File: src/rtl/serial_shift_ctrl_pkg.sv
`default_nettype none
// ============================================================================
// Module   : serial_shift_ctrl_pkg
// Brief    : State encoding and default word width shared by the serial
//            shift controller and its datapath.
// Revision : 1.0
// ============================================================================
package serial_shift_ctrl_pkg;

    localparam int DEF_W = 4;

    typedef enum logic [1:0] {
        S_IDLE   = 2'd0,
        S_SHIFT  = 2'd1,
        S_PARITY = 2'd2,
        S_DONE   = 2'd3
    } state_t;

endpackage
`default_nettype wire

File: src/rtl/shift_reg_chain.sv
`default_nettype none
// ============================================================================
// Module   : shift_reg_chain
// Brief    : W-bit parallel-load, left-shifting register; Q_msb taps the
//            stage that feeds the serial output next.
// Revision : 1.0
// ============================================================================
module shift_reg_chain
    import serial_shift_ctrl_pkg::*;
#(
    parameter int W = DEF_W
) (
    input  logic         Clock,
    input  logic         Resetn,
    input  logic         Load,
    input  logic         Shift_En,
    input  logic [W-1:0] D,
    output logic         Q_msb
);

    logic [W-1:0] r_shreg;

    always_ff @(posedge Clock or negedge Resetn) begin
        if (!Resetn) begin
            r_shreg <= '0;
        end else if (Load) begin
            r_shreg <= D;
        end else if (Shift_En) begin
            r_shreg <= r_shreg << 1;
        end
    end

    assign Q_msb = r_shreg[W-1];

endmodule
`default_nettype wire

File: src/rtl/serial_shift_ctrl.sv
`default_nettype none
// ============================================================================
// Module   : serial_shift_ctrl
// Brief    : Captures a W-bit word on Start/Ready and serialises it MSB-first,
//            pulsing Done at frame end. Define SERIAL_PARITY_EN to append an
//            even-parity bit to every frame.
// Revision : 1.0
// ============================================================================
module serial_shift_ctrl
    import serial_shift_ctrl_pkg::*;
#(
    parameter int W = DEF_W
) (
    input  logic         Clock,
    input  logic         Resetn,
    input  logic         Start,
    input  logic [W-1:0] DataIn,
    output logic         Ready,
    output logic         Busy,
    output logic         Shift_En,
    output logic         SerOut,
    output logic         Done
);

    localparam int               CNT_W  = $clog2(W) + 1;
    localparam logic [CNT_W-1:0] C_LAST = CNT_W'(W - 1);

    state_t           r_state;
    state_t           w_state_nxt;
    logic [CNT_W-1:0] r_count;
    logic             w_load;
    logic             w_last;
    logic             w_chain_msb;
    logic             w_tail_bit;
    logic [W-1:0]     w_load_word;

    assign w_last      = (r_count == C_LAST);
    // MSB leaves on the capture edge itself, so the chain holds the rest.
    assign w_load_word = DataIn << 1;

    always_ff @(posedge Clock or negedge Resetn) begin
        if (!Resetn) begin
            r_state <= S_IDLE;
        end else begin
            r_state <= w_state_nxt;
        end
    end

    always_comb begin
        w_state_nxt = r_state;
        w_load      = 1'b0;
        Ready       = 1'b0;
        Busy        = 1'b0;
        Shift_En    = 1'b0;
        Done        = 1'b0;
        case (r_state)
            S_IDLE: begin
                Ready = 1'b1;
                if (Start) begin
                    w_load      = 1'b1;
                    w_state_nxt = S_SHIFT;
                end
            end
            S_SHIFT: begin
                Busy     = 1'b1;
                Shift_En = 1'b1;
                if (w_last) begin
`ifdef SERIAL_PARITY_EN
                    w_state_nxt = S_PARITY;
`else
                    w_state_nxt = S_DONE;
`endif
                end
            end
`ifdef SERIAL_PARITY_EN
            S_PARITY: begin
                Busy        = 1'b1;
                w_state_nxt = S_DONE;
            end
`endif
            S_DONE: begin
                Done        = 1'b1;
                w_state_nxt = S_IDLE;
            end
            default: begin
                w_state_nxt = S_IDLE;
            end
        endcase
    end

    always_ff @(posedge Clock or negedge Resetn) begin
        if (!Resetn) begin
            r_count <= '0;
        end else if (w_load) begin
            r_count <= '0;
        end else if (Shift_En) begin
            r_count <= w_last ? '0 : r_count + CNT_W'(1);
        end
    end

`ifdef SERIAL_PARITY_EN
    logic r_parity;

    always_ff @(posedge Clock or negedge Resetn) begin
        if (!Resetn) begin
            r_parity <= 1'b0;
        end else if (w_load) begin
            r_parity <= ^DataIn;
        end
    end

    assign w_tail_bit = r_parity;
`else
    assign w_tail_bit = 1'b0;
`endif

    always_ff @(posedge Clock or negedge Resetn) begin
        if (!Resetn) begin
            SerOut <= 1'b0;
        end else if (w_load) begin
            SerOut <= DataIn[W-1];
        end else if (Shift_En) begin
            SerOut <= w_last ? w_tail_bit : w_chain_msb;
        end else begin
            SerOut <= 1'b0;
        end
    end

    shift_reg_chain #(
        .W (W)
    ) u_chain (
        .Clock    (Clock),
        .Resetn   (Resetn),
        .Load     (w_load),
        .Shift_En (Shift_En),
        .D        (w_load_word),
        .Q_msb    (w_chain_msb)
    );

endmodule
`default_nettype wire

File: config.mk
export PLATFORM = ihp-sg13g2
export DESIGN_NAME = serial_shift_ctrl
export DESIGN_NICKNAME = d
export VERILOG_FILES = /design/src/rtl/serial_shift_ctrl_pkg.sv /design/src/rtl/shift_reg_chain.sv /design/src/rtl/serial_shift_ctrl.sv
export SDC_FILE = /design/constraint.sdc
export NUM_CORES = 1
export LEC_CHECK = 0
export BUFFER_PORTS_ARGS = -buffer_cell sg13g2_buf_2
export CAP_MARGIN = 20
export CORE_AREA = 35 35 98 101
export CTS_CLUSTER_SIZE = 4
export DETAILED_ROUTE_END_ITERATION = 10
export DIE_AREA = 0 0 133 136
export HOLD_SLACK_MARGIN = 0.15
export SETUP_SLACK_MARGIN = 0.1
export SYNTH_ARGS = -nofsm -noshare
export SYNTH_HDL_FRONTEND = slang
export SYNTH_SLANG_ARGS = --single-unit
File: constraint.sdc
create_clock -name Clock -period 1.2 [get_ports Clock]
set_clock_uncertainty 0.05 [all_clocks]
set_input_delay 0.24 -clock Clock [delete_from_list [all_inputs] [get_ports Clock]]
set_output_delay 0.24 -clock Clock [all_outputs]
set_load 0.005 [all_outputs]
# Word-level counts from Yosys, hierarchy flattened
# Index checks and enable logic that the tools add are counted.
# classes
add_sub_neg	1
eq_ne	5
muxes	16
n_reduce_logical	3
# op_table
cell	n
3-bit 2-to-1 mux	3
1-bit 2-to-1 mux	8
4-bit 2-to-1 mux	2
2-bit 2-to-1 mux	2
2-bit inequality test (second input constant)	2
2-bit case mux with 2 select lines	1
3-bit by 1-bit adder with 3-bit output (second input constant)	1
3-bit by 2-bit equality test with 1-bit output (second input constant)	1
2-bit by 1-bit equality test with 1-bit output (second input constant)	1
2-bit equality test (second input constant)	1
2-bit logical NOT	1
2-bit AND reduction	1
2-bit nonzero test	1
# totals
ff_bits	10
inputBits	7
out_inout_bits	5
wordCells	29

# Depth between registers and ports, before layout
# Gate-level depths: netlist of run 1.
# depth
word_depth	4
ltp_mapped	3
depth_no_buf	3

# Modules after synthesis
# A second synthesis of run 1 with hierarchy kept.
# hier_totals
cells_unflattened	42
area_unflattened_um2	832.8
# by_module_without_submodules
mod	n_inst	cells_each	area_per_inst_um2	seq_area_each_um2
serial_shift_ctrl	1	29	502.6	293.9
shift_reg_chain	1	13	330.2	196.0

# Worst setup path before layout of run 1
# Ideal clock, no wire load.
# synth_path
path_type	reg2out
startpoint	reg r_state[0]
endpoint	out Shift_En
arrival_ns	0.527
t_required_ns	0.910
slack_ns	0.383
stages_incl_launch_ff	3
n_path_buf	1
path_cell_list	dfrbpq_1 > nor2b_2 > buf_1
# synth_via
elab_chain_cells	2
# synth_rtl
item	line	source
start: declaration	serial_shift_ctrl.sv:28	state_t r_state;
start signal: assignment	serial_shift_ctrl.sv:45	r_state <= w_state_nxt;
2-bit by 1-bit equality test with 1-bit output	n/a	
1-bit 2-to-1 mux	n/a	
end: declaration	serial_shift_ctrl.sv:20	output logic Shift_En,
# No other way between the ends.

# Worst setup path in the final report of run 1
# layout_path
startpoint	reg r_state[0]
endpoint	out Busy
# layout_via
elab_chain_cells	2
# layout_rtl
item	line	source
2-bit by 1-bit equality test with 1-bit output	serial_shift_ctrl.sv:56	case (r_state)
1-bit 2-to-1 mux	serial_shift_ctrl.sv:56	
end: declaration	serial_shift_ctrl.sv:19	output logic Busy,
# No other way between the ends.

==> impl_metrics.tcl, run 1 <==
set metrics [dict create \
    cts_made_buffers 3 \
    drt-total-wl_mm 1.613 \
    period_share_pct 83.72 \
    fp.dieW_um 133 \
    yosys_warnings 1 \
    min_path_cells 3 \
    pre_cts_ws_ns 0.2934 \
    critPathTopFamily "flip-flops" \
    ir_drop_mv 4.160 \
    min_path_type "in2reg" \
    htreeDepth 1 \
    drcViolationCount 0 \
    drive_above_1_share_pct 26.67 \
    cpPeakStageDelay_ns 0.26 \
    min-delay-start "DataIn[3]" \
    die_h_um 136 \
    slew_violations 0 \
    cts.reportedPaths.clkPinSlew_ns 0.06 \
    yosys.cell_types.count 14 \
    initialDrtViolationCount 16 \
    cp.buffers_inverters 1 \
    rr_endpoint "r_count[1]" \
    crit_slowest_cell "dfrbpq_1" \
    grt_pass1_vias 363 \
    groute.layer.metal4.usage_pct 0 \
    holdPathEnd "SerOut" \
    grt_max_degree 9 \
    io_buffers 11 \
    synth_area_leaders "dfrbpq_1, a22oi_1, nand3b_1, and2_1, nor2b_1" \
    ios 12 \
    clock-root-buffer "buf_2" \
    cts_tree "done" \
    overflow 0 \
    ctsHoldBuffers 0 \
    max-slew-margin-rel_pct 93.69 \
    clkSinkCount 9 \
    critPathArrivalTime_ns 0.71 \
    fin_total_pwr_mw 1.032 \
    drv_fanout 0 \
    syn_inst 41 \
    antenna_left 0 \
    cp.required_ns 0.91 \
    critPathCaptureType "primary output" \
    core_area_um2 3803 \
    vias 352 \
    grt_first_pass_wirelength_mm 2.412 \
    metal3_usage_pct 2.716 \
    worstPathMaxFanout 8 \
    fmax_ghz 0.9954 \
    n_antenna_cell 0 \
    gr-max-usage-layer "Metal3" \
    antenna_found_initial 0 \
    grt_setup_unrepaired "no" \
    reg2reg_from "r_state[0]" \
    yosys.area.top_type "dfrbpq_1" \
    reg2reg_depth 5 \
    post-dp-hpwl_mm 1.290 \
    cts-resized-gates 0 \
    grt_usage_pct 1.301 \
    start_util_pct 19.47 \
    worst_pin_slew_ns 0.1583 \
    synth_area_per_cell_um2 18.06 \
    period_minus_slack_ns 1.005 \
    syn-num-nets 48 \
    final_common_cell "buf_2" \
    final_cell_mix "buf_2, dfrbpq_1, a22oi_1, buf_1" \
    powerDensity_nw_per_um2 1144 \
    finalHoldViolCount 0 \
    netlist.area_leader.share_pct 59.57 \
    yosysSeqAreaShare_pct 59.57 \
    worst_slack_ns 0.1954 \
    nWellTaps 0 \
    drtPass1Iterations 4 \
    synth-seq-cells 9 \
    worstPathCellList "nor2b_2 > buf_2" \
    area_delta_synth_final_pct 21.81 \
    cts.path.max_buffers 2 \
    cp-start-kind "flip-flop" \
    die_area_um2 18090 \
    worstSkewPairLatency_ns 0.16 \
    nNetsFinal 68 \
    cts_setup_buffers 0 \
    ff2ff_setup_slack_ns 0.22 \
    path_class "reg2out" \
    synth_area_um2 740.3 \
    via_per_inst 5.867 \
    finalSetupViolCount 0 \
    maxCapViolCount 0 \
    gp_congestion 0.4721 \
    p_leak_nw 182.7 \
    std_cell_rows 16 \
    setup_tns_ns 0 \
    outcome "finished, final reports clean" \
    gr-usage-metal2_pct 2.434 \
    wire_per_inst_um 26.88 \
]
[cell families (layout without fill, tap and decap cells)]
| logic type | Yosys count | count (layout) | share of synthesized area [%] |
|---|---|---|---|
| AO/OA/AOI/OAI | 9 | 9 | 12.23 |
| flip-flops | 9 | 9 | 59.57 |
| buffers and inverters | 2 | 21 | 1.716 |
| AND/OR/NAND/NOR | 21 | 21 | 26.48 |
[state kept, by name (all words and copies together), names as in the netlist]
signal,count
u_chain.r_shreg,3
SerOut,1
r_count,3
r_state,2
[layer usage]
metal	up-vias	share of wire (%)	routed length, um
Metal2	159	42	679
Metal3	7	57	924
Metal4	0	0.56	9
Metal5	-	0	0
Metal1	186	-	-
[report_power, final]
part	internal [mW]	switching, mW
Clock	0.0521	0.0634
Sequential	0.550	0.0683
Combinational	0.157	0.141
[synth_stat cells (all sizes together)]
library cell	n
a21oi	1
a22oi	5
and2	4
buf	1
dfrbpq	9
inv	1
nand2	3
nand3	2
nand3b	3
nor2	4
nor2b	5
o21ai	3
[how the worst max path moves through the flow]
stage                     startpoint    endpoint  slack, ns  depth (start not counted)
after detailed placement  r_state[0]  r_count[1]       0.29                          4
after CTS                 r_state[0]        Busy       0.14                          2
final                     r_state[0]        Busy       0.20                          2
after global placement    r_state[0]  r_count[1]       0.34                          4
after floorplan           r_state[0]    Shift_En       0.38                          2
after global routing      r_state[0]        Busy       0.13                          2
[final cells by class]
| class | count | area [um2] |
|---|---|---|
| Fill cell | 278 | 2901 |
| Sequential cell | 9 | 440.9 |
| Multi-Input combinational cell | 30 | 286.7 |
| Timing Repair Buffer | 16 | 136.1 |
| Clock buffer | 3 | 27.22 |
| Clock inverter | 1 | 5.443 |
| Inverter | 1 | 5.443 |
[worst register-to-register path, stage delays in order (launching register included)]
cell	delay, ns
dfrbpq_1	0.26
nor2b_2	0.18
buf_1	0.09
buf_1	0.10
nand3b_1	0.11
nand3_1	0.06
[stage by stage]
stage	hold WS [ns]	instance area (um2)	util (%)	cells
after detailed placement	0.2221	847.3	22.28	53
after global routing	0.2053	901.8	23.71	60
final	0.2066	901.8	23.71	60
after CTS	0.2035	880.0	23.14	57
after global placement	0.2163	847.3	22.28	53
after floorplan	0.2045	740.3	-	41
No activity file was read; power rests on OpenSTA's default activity.
==> inputs of run 2 (changes only) <==
--- a/config.mk
+++ b/config.mk
@@ -5,6 +5,7 @@
 export SDC_FILE = /design/constraint.sdc
 export NUM_CORES = 1
 export LEC_CHECK = 0
+export ABC_AREA = 1
 export BUFFER_PORTS_ARGS = -buffer_cell sg13g2_buf_2
 export CAP_MARGIN = 20
 export CORE_AREA = 35 35 98 101
==> constraint.sdc (replaced) <==
create_clock -name Clock -period 1 [get_ports Clock]
set_clock_uncertainty 0.05 [all_clocks]
set_input_delay 0.2 -clock Clock [delete_from_list [all_inputs] [get_ports Clock]]
set_output_delay 0.2 -clock Clock [all_outputs]
set_load 0.005 [all_outputs]
==> impl_metrics.tcl, run 2 <==
set metrics [dict create \
    finalHoldViolCount 0 \
    cts_made_buffers 3 \
    netlist.area_leader.share_pct 59.85 \
    synthMostInstantiatedCell "nand2_1" \
    maxCapViolCount 0 \
    grt_pass1_vias 304 \
    antenna_found_initial 0 \
    worstPathMaxFanout 5 \
    final_cell_mix "buf_2, nand2_1, inv_1" \
    syn_inst 47 \
    grt_first_pass_wirelength_mm 2.001 \
    std_cell_rows 16 \
    swShare_pct 25.10 \
    gp_congestion 0.4654 \
    p_leak_nw 181.2 \
    pwr-share-seq_pct 60.3 \
    slew_violations 0 \
    cp.buffers_inverters 3 \
    comb_power_share_pct 28.2 \
    place_area_um2 838.3 \
    n_antenna_cell 0 \
    io_buffers 11 \
    critPathTopFamily "flip-flops" \
    finalSetupViolCount 0 \
    syn-num-nets 54 \
    overflow 0 \
    via_per_inst 5.167 \
    die_area_um2 18090 \
    reg2reg_from "r_state[1]" \
    setup_tns_ns 0 \
    clock-root-buffer "buf_2" \
    synth-seq-cells 9 \
    synth_area_um2 736.6 \
    period_minus_slack_ns 0.8549 \
    vias 341 \
    drt-total-wl_mm 1.477 \
    powerDensity_nw_per_um2 1303 \
    top_regs "r_count: 3 flops, u_chain.r_shreg: 3 flops, r_state: 2 flops" \
    die_h_um 136 \
    initialDrtViolationCount 5 \
    nWellTaps 0 \
    core_area_um2 3803 \
    path_class "reg2out" \
    crit_slowest_cell "dfrbpq_2" \
    ir_drop_mv 4.658 \
    fin_area_um2 914.5 \
    wire_per_inst_um 22.38 \
    grt_max_degree 9 \
    drcViolationCount 0 \
    fin_cells 66 \
    clkSinkCount 9 \
    clockPowerShare_pct 11.5 \
    htreeDepth 1 \
    area_delta_synth_final_pct 24.14 \
    synth_common_cells "nand2_1, dfrbpq_1, inv_1" \
    intPower_mw 0.8924 \
    grt_usage_pct 1.124 \
    antenna_left 0 \
    switchingPower_mw 0.2991 \
    yosysSeqAreaShare_pct 59.85 \
    fp.dieW_um 133 \
    grt_setup_unrepaired "no" \
    yosys_warnings 1 \
    nNetsFinal 74 \
    cpPeakStageDelay_ns 0.20 \
    ys.flop_type "dfrbpq_1" \
    fin_total_pwr_mw 1.192 \
    drv_fanout 0 \
    critPathArrivalTime_ns 0.60 \
    drtPass1Iterations 4 \
    synth_area_leaders "dfrbpq_1, nand2_1, inv_1, nand3_1, o21ai_1" \
    drive_above_1_share_pct 34.85 \
    outcome "finished, final reports clean" \
    worstSkewPairLatency_ns 0.16 \
    cts.reportedPaths.clkPinSlew_ns 0.05 \
    synth_area_per_cell_um2 15.67 \
    worstPathCellList "inv_2 > nand2_2 > inv_2 > buf_2" \
    yosys.cell_types.count 14 \
    final_common_cell "buf_2" \
    numPlacedInstances 58 \
    start_util_pct 19.37 \
    worst_pin_slew_ns 0.2659 \
    period_share_pct 85.49 \
    yosys.area.top_type "dfrbpq_1" \
    fmax_ghz 1.170 \
    max-slew-margin-rel_pct 89.40 \
    crit_top_cell "inv_2" \
    post-dp-hpwl_mm 1.234 \
    min_path_type "in2reg" \
    critPathCaptureType "primary output" \
    cp.required_ns 0.75 \
    min-delay-start "DataIn[3]" \
    cp-start-kind "flip-flop" \
    cts.path.max_buffers 2 \
    cts_tree "done" \
    ios 12 \
    startpoint "r_state[1]" \
]
## run 2: cell types whose count changed after synthesis, moves of 3 or more
cell      before  now
and2_1         4    0
nand2_1        2   10
inv_1          1    9
nand3b_1       3    0
a22oi_1        5    0
nor2b_1        4    1
## run 2: final timing paths
check / end / slack [ns] / cells after the start
worst max-delay path: Shift_En / 0.15 / 4
min in group asynchronous: u_chain.r_shreg[1] / 0.53 / 2
worst min register to register: r_count[2] / 0.24 / 2
max in group asynchronous: u_chain.r_shreg[3] / 0.19 / 3
worst max register to register: r_count[1] / 0.19 / 6
worst min-delay path: SerOut / 0.16 / 3
## run 2: area by class of cell
| class | count | area, um2 |
|---|---|---|
| fill | 280 | 2889 |
| sequential | 9 | 444.5 |
| multi-input combinational | 27 | 232.2 |
| timing repair buffer | 16 | 147.0 |
| inverter | 10 | 58.06 |
| clock buffer | 3 | 27.22 |
| clock inverter | 1 | 5.443 |
## run 2: power by group through the flow
stage	sequential [mW]	combinational [mW]	clock [mW]
2_1_floorplan	0.708	0.202	0
3_3_place_gp	0.719	0.311	0
3_5_place_dp	0.723	0.312	0
4_1_cts	0.719	0.317	0.141
5_1_grt	0.729	0.370	0.153
6_report	0.719	0.336	0.137
## run 2: logic make-up (layout without fill, tap and decap cells)
| group | Yosys count | in the layout | synth area share (%) |
|---|---|---|---|
| simple gates | 23 | 23 | 26.60 |
| buf+inv | 11 | 30 | 8.621 |
| compound gates | 4 | 4 | 4.926 |
| flops | 9 | 9 | 59.85 |
## run 2: timing repair
item / in CTS / in global routing
endpoints found under the hold margin: 0 / 1
hold buffers: 0 / 1
cloned: 0 / 0
endpoints found under the setup margin: 2 / 2
resized for setup: 2 / 1
setup buffers: 0 / 3
## run 2: worst register-to-register path, stage by stage (launching register included)
cell and delay, ns:
dfrbpq_2 0.20, buf_1 0.07, nor2_2 0.06, nand2_1 0.10
inv_1 0.10, nor2_1 0.05, nor2b_1 0.07
## run 2: stage by stage
stage / setup slack, ns / hold WS [ns] / util [%]
after floorplan: 0.3028 / 0.2084 / -
after global placement: 0.1895 / 0.2339 / 22.04
after detailed placement: 0.1805 / 0.2292 / 22.04
after CTS: 0.1062 / 0.1591 / 23.00
after global routing: 0.09756 / 0.1602 / 24.05
final: 0.1451 / 0.1630 / 24.05
## run 2: routing by layer
layer | vias to the layer above | wire, um | track usage [%]
Metal1 | 186 | - | -
Metal2 | 153 | 832 | 2.789
Metal3 | 2 | 635 | 1.817
Metal4 | 0 | 9 | 0
Metal5 | - | 0 | 0
==> inputs of run 3 (changes only) <==
--- a/config.mk
+++ b/config.mk
@@ -13,6 +13,7 @@
 export DETAILED_ROUTE_END_ITERATION = 10
 export DIE_AREA = 0 0 133 136
 export HOLD_SLACK_MARGIN = 0.15
+export PLACE_DENSITY = 0.33
 export SETUP_SLACK_MARGIN = 0.1
 export SYNTH_ARGS = -nofsm -noshare
 export SYNTH_HDL_FRONTEND = slang
==> impl_metrics.tcl, run 3 (synthesis gave the netlist of run 2 again) <==
set metrics [dict create \
    outcome "finished, final reports clean" \
    fp.dieW_um 133 \
    initialDrtViolationCount 23 \
    drv_fanout 0 \
    swShare_pct 25.54 \
    antenna_found_initial 0 \
    die_h_um 136 \
    slew_violations 0 \
    crit_top_cell "inv_2" \
    worstPathMaxFanout 5 \
    cts_tree "done" \
    nNetsFinal 71 \
    place_area_um2 836.4 \
    cts_made_buffers 3 \
    start_util_pct 19.37 \
    metal4WireLength_um 0 \
    whs_ns 0.1617 \
    ir_drop_mv 7.128 \
    grt_usage_pct 1.323 \
    die_area_um2 18090 \
    std_cell_rows 16 \
    nWellTaps 0 \
    cpPeakStageDelay_ns 0.21 \
    top_regs "r_count: 3 flops, u_chain.r_shreg: 3 flops, r_state: 2 flops" \
    worstPathCellList "inv_2 > nand2_2 > inv_2 > buf_2" \
    cp-start-kind "flip-flop" \
    finalHoldViolCount 0 \
    powerDensity_nw_per_um2 1341 \
    post-dp-hpwl_mm 1.318 \
    path_class "reg2out" \
    pwr-share-seq_pct 60.5 \
    metal3_usage_pct 1.720 \
    min_path_type "in2reg" \
    worstSkewPairLatency_ns 0.16 \
    drcViolationCount 0 \
    gr-max-usage-layer "Metal2" \
    via_per_inst 4.778 \
    fin_total_pwr_mw 1.182 \
    period_share_pct 84.27 \
    fin_cells 63 \
    fin_area_um2 881.8 \
    route.metal3.wl_um 549 \
    cp.buffers_inverters 3 \
    overflow 0 \
    grt_max_degree 7 \
    clkSinkCount 9 \
    cts.reportedPaths.clkPinSlew_ns 0.06 \
    maxCapViolCount 0 \
    intPower_mw 0.8802 \
    finalSetupViolCount 0 \
    critPathCaptureType "primary output" \
    final_cell_mix "buf_2, nand2_1, inv_1" \
    clockPowerShare_pct 12.2 \
    antenna_left 0 \
    fmax_ghz 1.187 \
    vias 301 \
    cp.required_ns 0.75 \
    max-slew-margin-rel_pct 89.35 \
    drt-metal2-wl_mm 1.009 \
    comb_power_share_pct 27.3 \
    gr-usage-metal2_pct 3.829 \
    ios 12 \
    drtPass1Iterations 2 \
    clock-root-buffer "buf_2" \
    io_buffers 11 \
    htreeDepth 1 \
    worst_slack_ns 0.1573 \
    final_core_util_pct 23.19 \
    groute.layer.metal4.usage_pct 0 \
    grt_first_pass_wirelength_mm 2.383 \
    area_delta_synth_final_pct 19.70 \
    worst_pin_slew_ns 0.2670 \
    core_area_um2 3803 \
    crit_slowest_cell "dfrbpq_2" \
    drive_above_1_share_pct 34.92 \
    grt_setup_unrepaired "no" \
    pre_cts_ws_ns 0.1641 \
    critPathTopFamily "flip-flops" \
    p_leak_nw 181.3 \
    gp_congestion 0.4565 \
    final_common_cell "buf_2" \
    critPathArrivalTime_ns 0.59 \
    setup_tns_ns 0 \
    numPlacedInstances 58 \
    drt-total-wl_mm 1.559 \
    cts.path.max_buffers 2 \
    n_antenna_cell 0 \
    wire_per_inst_um 24.75 \
    switchingPower_mw 0.3020 \
    grt_pass1_vias 360 \
    period_minus_slack_ns 0.8427 \
]
==> run 3: cell count changes in the layout (fill, tap and decap cells not counted), sizes merged <==
cell	before	now
dlygate4sd3	1	0
buf	18	16
==> run 3: area by class of cell <==
cell class                      instances  area, um2
Clock buffer                            3      27.22
Clock inverter                          1      5.443
Fill cell                             288       2921
Inverter                               10      58.06
Multi-Input combinational cell         27      232.2
Sequential cell                         9      444.5
Timing Repair Buffer                   13      114.3
==> run 3: worst reg2reg max path: stages (launching register included) <==
cell      delay (ns)
dfrbpq_2        0.21
o21ai_1         0.24
nor2b_2         0.08
a21oi_1         0.08
==> run 3: power groups by stage <==
stage	clock [mW]	sequential, mW	combinational [mW]
after floorplan	0	0.708	0.202
after global placement	0	0.726	0.327
after detailed placement	0	0.721	0.322
after CTS	0.148	0.717	0.336
after global routing	0.163	0.723	0.371
final	0.145	0.715	0.322
==> run 3: per-layer routing <==
metal | vias up | part of all wire [%]
Metal1 | 179 | -
Metal2 | 122 | 65
Metal3 | 0 | 35
Metal4 | 0 | 0
Metal5 | - | 0
==> run 3: path summary, 6_finish.rpt <==
path	start	end	slack, ns	depth (start not counted)
min reg2reg	r_count[2]	r_count[2]	0.24	2
max	r_state[1]	Shift_En	0.16	4
min in group asynchronous	Resetn	u_chain.r_shreg[3]	0.22	1
max reg2reg	r_state[0]	r_count[0]	0.21	3
min	DataIn[3]	SerOut	0.16	3
max in group asynchronous	Resetn	r_count[1]	0.49	2
==> run 3: repair_timing <==
item,in CTS,in global routing
hold buffers,0,0
setup buffers,1,0
setup endpoints to repair,2,0
hold endpoints to repair,0,0
gates resized for setup,3,0
